File: src/rtl/fib_frame_gen.sv
// Streams a 13-nibble test frame with a caller-chosen count of 4-bit Fibonacci values.
// Optional FIB_GEN_PARALLEL_EN adds frame_data[51:0] holding the whole frame in parallel.
module fib_frame_gen (
    input  logic        clk,
    input  logic        rst_n,
    input  logic        start,
    input  logic [3:0]  fib_count,
    input  logic [7:0]  seed,
    output logic        nib_valid,
    input  logic        nib_ready,
    output logic [3:0]  nib_data,
    output logic        nib_last,
    output logic        busy,
    output logic        done,
    output logic        expected_f,
    output logic        err
`ifdef FIB_GEN_PARALLEL_EN
    ,
    output logic [51:0] frame_data
`endif
);

    typedef enum logic [1:0] {IDLE, SEND, DONE} state_t;

    state_t      state_q, state_d;
    logic [3:0]  rem_fib_q, rem_fib_d;
    logic [3:0]  rem_slots_q, rem_slots_d;
    logic [7:0]  lfsr_q, lfsr_d;
    logic        expf_q, expf_d;
    logic        err_q, err_d;
    logic        accept, handshake, pick_fib;
    logic [3:0]  fib_val, nf_val, nib_val;
    logic [7:0]  lfsr_next;
`ifdef FIB_GEN_PARALLEL_EN
    logic [51:0] frame_q, frame_d;
`endif

    assign accept    = (state_q == IDLE) && start && (fib_count <= 4'd13);
    assign handshake = (state_q == SEND) && nib_ready;
    // Galois form of x^8+x^6+x^5+x^4+1, shifting towards the MSB.
    assign lfsr_next = {lfsr_q[6:0], 1'b0} ^ (lfsr_q[7] ? 8'h71 : 8'h00);

    always_comb begin
        pick_fib = (rem_fib_q == rem_slots_q) || ((rem_fib_q != 4'd0) && lfsr_q[7]);
        case (lfsr_q[2:0])
            3'd0:    fib_val = 4'd0;
            3'd1:    fib_val = 4'd1;
            3'd2:    fib_val = 4'd2;
            3'd3:    fib_val = 4'd3;
            3'd4:    fib_val = 4'd5;
            3'd5:    fib_val = 4'd8;
            3'd6:    fib_val = 4'd13;
            default: fib_val = 4'd0;
        endcase
        case (lfsr_q[6:3])
            4'd0, 4'd9:   nf_val = 4'd4;
            4'd1, 4'd10:  nf_val = 4'd6;
            4'd2, 4'd11:  nf_val = 4'd7;
            4'd3, 4'd12:  nf_val = 4'd9;
            4'd4, 4'd13:  nf_val = 4'd10;
            4'd5, 4'd14:  nf_val = 4'd11;
            4'd6, 4'd15:  nf_val = 4'd12;
            4'd7:         nf_val = 4'd14;
            default:      nf_val = 4'd15;
        endcase
        nib_val = pick_fib ? fib_val : nf_val;
    end

    always_ff @(posedge clk) begin
        if (!rst_n) state_q <= IDLE;
        else        state_q <= state_d;
    end

    always_comb begin
        state_d = state_q;
        case (state_q)
            IDLE:    if (accept) state_d = SEND;
            SEND:    if (handshake && (rem_slots_q == 4'd1)) state_d = DONE;
            DONE:    state_d = IDLE;
            default: state_d = IDLE;
        endcase
    end

    always_comb begin
        nib_valid  = (state_q == SEND);
        nib_last   = (state_q == SEND) && (rem_slots_q == 4'd1);
        nib_data   = (state_q == SEND) ? nib_val : '0;
        busy       = (state_q == SEND) || (state_q == DONE);
        done       = (state_q == DONE);
        expected_f = expf_q;
        err        = err_q;
    end

    always_comb begin
        rem_fib_d   = rem_fib_q;
        rem_slots_d = rem_slots_q;
        lfsr_d      = lfsr_q;
        expf_d      = expf_q;
        err_d       = (state_q == IDLE) && start && (fib_count > 4'd13);
`ifdef FIB_GEN_PARALLEL_EN
        frame_d     = frame_q;
`endif
        if (accept) begin
            rem_fib_d   = fib_count;
            rem_slots_d = 4'd13;
            lfsr_d      = (seed == 8'h00) ? 8'hA5 : seed;
            expf_d      = (fib_count >= 4'd7);
`ifdef FIB_GEN_PARALLEL_EN
            frame_d     = '0;
`endif
        end else if (handshake) begin
            rem_slots_d = rem_slots_q - 4'd1;
            if (pick_fib) rem_fib_d = rem_fib_q - 4'd1;
            lfsr_d = lfsr_next;
`ifdef FIB_GEN_PARALLEL_EN
            // Slot index counts up from nibble 1 as rem_slots counts down from 13.
            for (int unsigned k = 0; k < 13; k++) begin
                if (rem_slots_q == 4'(13 - k)) frame_d[4*k +: 4] = nib_val;
            end
`endif
        end
    end

    always_ff @(posedge clk) begin
        if (!rst_n) begin
            rem_fib_q   <= '0;
            rem_slots_q <= '0;
            lfsr_q      <= 8'hA5;
            expf_q      <= 1'b0;
            err_q       <= 1'b0;
`ifdef FIB_GEN_PARALLEL_EN
            frame_q     <= '0;
`endif
        end else begin
            rem_fib_q   <= rem_fib_d;
            rem_slots_q <= rem_slots_d;
            lfsr_q      <= lfsr_d;
            expf_q      <= expf_d;
            err_q       <= err_d;
`ifdef FIB_GEN_PARALLEL_EN
            frame_q     <= frame_d;
`endif
        end
    end

`ifdef FIB_GEN_PARALLEL_EN
    assign frame_data = frame_q;
`endif

endmodule

File: config.mk
export PLATFORM = asap7
export DESIGN_NAME = fib_frame_gen
export DESIGN_NICKNAME = d
export VERILOG_FILES = /design/src/rtl/fib_frame_gen.sv
export SDC_FILE = /design/constraint.sdc
export NUM_CORES = 1
export LEC_CHECK = 0
export ABC_AREA = 1
export BUFFER_PORTS_ARGS = -buffer_cell BUFx2_ASAP7_75t_R
export CAP_MARGIN = 5
export CORE_UTILIZATION = 50
export CORNER = BC
export DETAILED_ROUTE_END_ITERATION = 7
export PLACE_DENSITY = 0.79
export SETUP_SLACK_MARGIN = 30.0
export SLEW_MARGIN = 20
export SYNTH_ARGS = -nofsm -noshare
export SYNTH_HDL_FRONTEND = slang
export SYNTH_SLANG_ARGS = --single-unit
File: constraint.sdc
# times in ps, capacitances in fF
create_clock -name clk -period 221 [get_ports clk]
set_clock_uncertainty 10 [all_clocks]
set_input_delay 44.2 -clock clk [delete_from_list [all_inputs] [get_ports clk]]
set_output_delay 44.2 -clock clk [all_outputs]
set_load 1 [all_outputs]
# Word-level counts from Yosys, hierarchy flattened
# Memory sizes are Yosys's and may differ from the RTL's. A register that Yosys moved wholly into a read port is not among the register bits.
# Cells that the tools add are included.
# word_totals
mem_count,1
ff_bits,20
romBits,64
word_cells,61
output_inout_bits,10
input_bits,16
# classes
bitwise,2
eq_ne,12
n_addsub,2
n_reduce_logical,17
magnitude_cmp,3
n_mux,17
# memory_table
memory,words,width,rd,rd_clocked_by_memory_dff,write_ports,line_no,text
(no name shown),16,4,1,1,0,55,case (lfsr_q[6:3])
# ops
cell,count
4-bit 2-to-1 mux,9
8-bit 2-to-1 mux,3
4-bit one-hot mux with 6 select lines,1
3-bit == test (second input constant),3
8-bit zero test,1
4-bit by 1-bit subtractor with 4-bit output (second input constant),2
8-bit by 7-bit bitwise XOR with 8-bit output,1
1-bit logical AND,7
7-bit 2-to-1 mux,1
3-bit by 2-bit == test with 1-bit output (second input constant),2
4-bit by 1-bit == test with 1-bit output (second input constant),1
4-bit == test,1
4-bit by 3-bit greater-or-equal comparator with 1-bit output (second input constant),1
4-bit > comparator (second input constant),1
4-bit less-or-equal comparator (second input constant),1
2-bit 2-to-1 mux,2
2-bit one-hot mux with 2 select lines,1
2-bit AND reduction,2
2-bit nonzero test,2
4-bit nonzero test,1
3-bit by 1-bit == test with 1-bit output (second input constant),1
2-bit by 1-bit == test with 1-bit output (second input constant),1
2-bit == test (second input constant),1
2-bit zero test,1
other kinds (5),6

# Longest topological paths before layout
# depth
ltp_word,6
depth_mapped,12
ltp_nobuf,11

# Worst setup path before layout
# Ideal clock, no wire load.
# synth_timing
kind,register to register
start,reg state_q[0]
end,"reg, netlist name nf_val[0]"
slack_ps,-9.0
period_less_slack_ps,230.0
setup_time_ps,15.3
required_time_ps,195.7
t_arrival_ps,204.7
path_buffers,0
stages_incl_launch_ff,11
cell_sequence,DFFHQNx1 -> INVx3 -> NAND2x1 -> NOR2x1 -> NAND2x1 -> OAI21x1 -> OAI21x1 -> NOR2x1 -> OAI21x1 -> NAND2x1 -> NAND2x2
# synth_via
elab_chain_len,6
word_cells_on_any_way,9
cone_classes,1 x eq/ne; 3 x mux; 5 x reduce/logical
# synth_rtl
item,line_no,text
from (decl),25,"state_t state_q, state_d;"
from (signal assigned),71,else state_q <= state_d;
2-bit zero test,38,assign accept = (state_q == IDLE) && start && (fib_count <= 4'd13);
1-bit logical AND (2 in a row),38,
8-bit 2-to-1 mux / 2-bit nonzero test (equally long branches),--,
4-bit 2-to-1 mux (no source line) * (2 in a row),--,
# Every way passes the cells marked *; elsewhere a longest branch is shown, timed or not.
# A chain may end at the register's enable or synchronous reset.

# Worst setup path in the final report
# layout_timing
start,reg rem_fib_q[0]
end,out nib_data[0]
# layout_via
elab_chain_len,5
word_cells_on_any_way,6
cone_classes,1 x eq/ne; 2 x mux; 3 x reduce/logical
# layout_rtl
item,line_no,text
from (decl),26,"logic [3:0] rem_fib_q, rem_fib_d;"
from (signal assigned),135,rem_fib_q <= rem_fib_d;
4-bit nonzero test,44,pick_fib = (rem_fib_q == rem_slots_q) || ((rem_fib_q != 4'd0) && lfsr_q[7]);
1-bit logical AND,44,
1-bit logical OR *,44,
4-bit 2-to-1 mux *,66,nib_val = pick_fib ? fib_val : nf_val;
4-bit 2-to-1 mux *,87,nib_data = (state_q == SEND) ? nib_val : '0;
to (decl),11,"output logic [3:0] nib_data,"
# Marks and branches as above.

==> impl_results.md <==
* Most common cell after layout, fill and taps aside: BUFx3
* WS Path Type: reg -> out
* Max Clk Rate at 3.82 GHz
* Final Power at 637 uW
* DP HPWL at 443 um
* Max Root-Sink Buffers at 2
* Pin count of the biggest net entering global routing at 14
* Total Routed Length at 591 um
* Cts bufs inserted at 3
* First drt pass iteration count at 3
* CP required at 167 ps
* Syn nets at 243
* CP Max Fanout at 5
* Total grt overflow at 0
* Slew headroom at 84.7%
* Failing checks: setup timing
* Final Non-Filler Cells at 367
* Sequential cell area fraction in the yosys report at 26.2%
* CTS tree: built
* Final worst slack at -41.1 ps
* Hold Fails Final Rpt at 0
* CP arrival at 208 ps
* Pwr dens at 16800 mW/mm^2
* WHS at 20.2 ps
* GPL Wtd Cong at 0.559
* R2R Setup Slk at -11 ps
* Final setup vio count at 10
* Area Overhead vs Synth at 42.0%
* Max-slew violations at 0
* Avg Cell Area, Syn at 0.118 um^2
* Status: finished, violations left
* RSZ-0062 raised after global routing: yes
* Rows at 26
* DR WL/cell at 1.61 um
* Die Span Y at 9.31 um
* Vias per inst at 6.22
* CTS clock-pin slew for the worst setup and hold paths at 31 ps
* Crit share post-route at 119%
* Setup TNS after final layout at -188 ps
* Worst-Margin Slew at 49.1 ps
* Die Area at 86.6 um^2
* Placed cell count at 343
* Final min period at 262 ps
* Worst vdd ir at 3520 uV
* Synth Instances at 227
* MaxCap Viol Count at 0
* Share of layout cells above drive strength 1 at 49.2%
* Post-synthesis cell type count at 32
* Antenna Violating Nets Remaining at 0
* First-pass GRT wire length at 922 um
* Commonest cells after routing, fill and taps aside: BUFx3 (52), NOR2x1 (33), AO21x1 (25)
* N_diodes at 0
* Chip Width at 9.31 um
* Clock sink count at 24
* # port buffers at 25
* Synth area leader: DFFHQNx1
* Hold_buf cts at 0
* Core area at 50.8 um^2
* Initial Util at 52.6%
* Synth warnings at 1
* Layout fillers at 233
* HP Class: in -> reg
* Clock root buffer: BUFx2
* Lkg Pwr at 25.7 nW
* Post-synth top area share at 26.2%
* Later-pin clock latency in the skew report at 38 ps
* Main area contributors after synthesis: DFFHQNx1 (26%), NOR2x1 (12%), AO21x1 (8.2%), NAND2x1 (7.2%), AOI21x1 (5.7%)
* Final Cell Area at 37.9 um^2
* Post-layout net count at 332
* Vias in the first global route at 2095
* Crit. End Element: primary output
* Routed vias at 2282
* #FFs+latches synth at 24
* DR DRC count at 0
* Post-DP Area at 33.9 um^2
* CP startpoint kind: flop
* H-tree Lvls at 1
* Cell Area, Synth at 26.7 um^2
* GR Util All Layers at 8.36%
* I/O Pins at 26
* DR iter-0 viols at 21
==> through the flow <==
stage / utilization [%] / setup slack, ps
floorplan: - / -6.49
global placement: 66.8 / -8.54
detailed placement: 66.8 / -12.4
CTS: 71.4 / -41.5
global route: 74.7 / -48.7
finish: 74.7 / -41.1
==> final cells by class <==
type	instances	area [um^2]	share of cell area (%)
sequential	24	7.04	18.6
timing repair buffer	90	8.82	23.3
tap	52	1.52	4.00
clock buffer	4	0.335	0.884
multi-input combinational	167	18.7	49.4
inverter	30	1.49	3.92
==> logic make-up (layout without fill, tap and decap cells) <==
| family | after synthesis | in the layout | share of synthesized area (%) |
|---|---|---|---|
| AO/OA/AOI/OAI | 67 | 67 | 26.9 |
| XOR/XNOR | 9 | 9 | 5.40 |
| buffers and inverters | 36 | 124 | 7.26 |
| flip-flops | 24 | 24 | 26.2 |
| AND/OR/NAND/NOR | 91 | 91 | 34.2 |
==> registers in the layout, indices dropped and copies added (netlist names) <==
| signal | count |
|---|---|
| err | 1 |
| rem_fib_q | 4 |
| state_q | 2 |
| lfsr_q | 8 |
| expected_f | 1 |
| rem_slots_q | 4 |
| nf_val | 4 |
==> critical path, stage by stage (launching register included) <==
cell,delay (ps)
DFFHQNx2,53
XOR2x2,22
OR4x1,30
NAND2x2,16
INVx2,8
AO21x1,17
AOI21x1,9
BUFx3,13
==> synth_stat cells, drive strengths merged <==
library cell   n
INV           30
NOR3           1
NAND2         27
OA22           1
AOI211         2
AND3           5
OR2            3
OA21           9
OA211          1
OAI21         12
AO21          25
NAND3          6
OR4            1
XNOR2          3
XOR2           6
OAI22          1
AOI22          1
DFFHQN        24
AND5           2
AND2           5
BUF            6
AO32           1
NOR2          41
AOI21         13
AO221          1
==> routing by layer <==
| metal | global-route usage (%) | vias to the layer above | routed length [um] |
|---|---|---|---|
| M3 | 16.8 | 117 | 302 |
| M4 | 1.59 | 14 | 47 |
| M1 | - | 914 | - |
| M7 | 0 | - | 0 |
| M2 | 18.6 | 1237 | 222 |
| M6 | 0 | 0 | 0 |
| M5 | 3.43 | 0 | 18 |
==> final timing paths <==
check / start / endpoint / depth (start not counted)
hold reg to reg: rem_fib_q[2]$_SDFFE_PN0P_ / rem_fib_q[2]$_SDFFE_PN0P_ / 2
hold / removal: rst_n / lfsr_q[1]$_SDFFE_PN0P_ / 2
setup reg to reg: state_q[0]$_SDFFE_PN0P_ / nf_val[0]$_DFF_P_ / 12
setup / recovery: rem_fib_q[0]$_SDFFE_PN0P_ / nib_data[0] / 7
==> report_power, final <==
part	switching [mW]	internal [mW]
registers	0.0180	0.193
logic	0.162	0.181
clock network	0.0534	0.0295
total	0.233	0.403
==> what timing repair did <==
action,CTS,global route
resized for setup,30,16
endpoints found under the hold margin,0,0
gates cloned,0,0
pin swaps,11,11
endpoints found under the setup margin,18,26
setup buffers,11,9
Note: power is estimated with default switching activity, not from simulation.
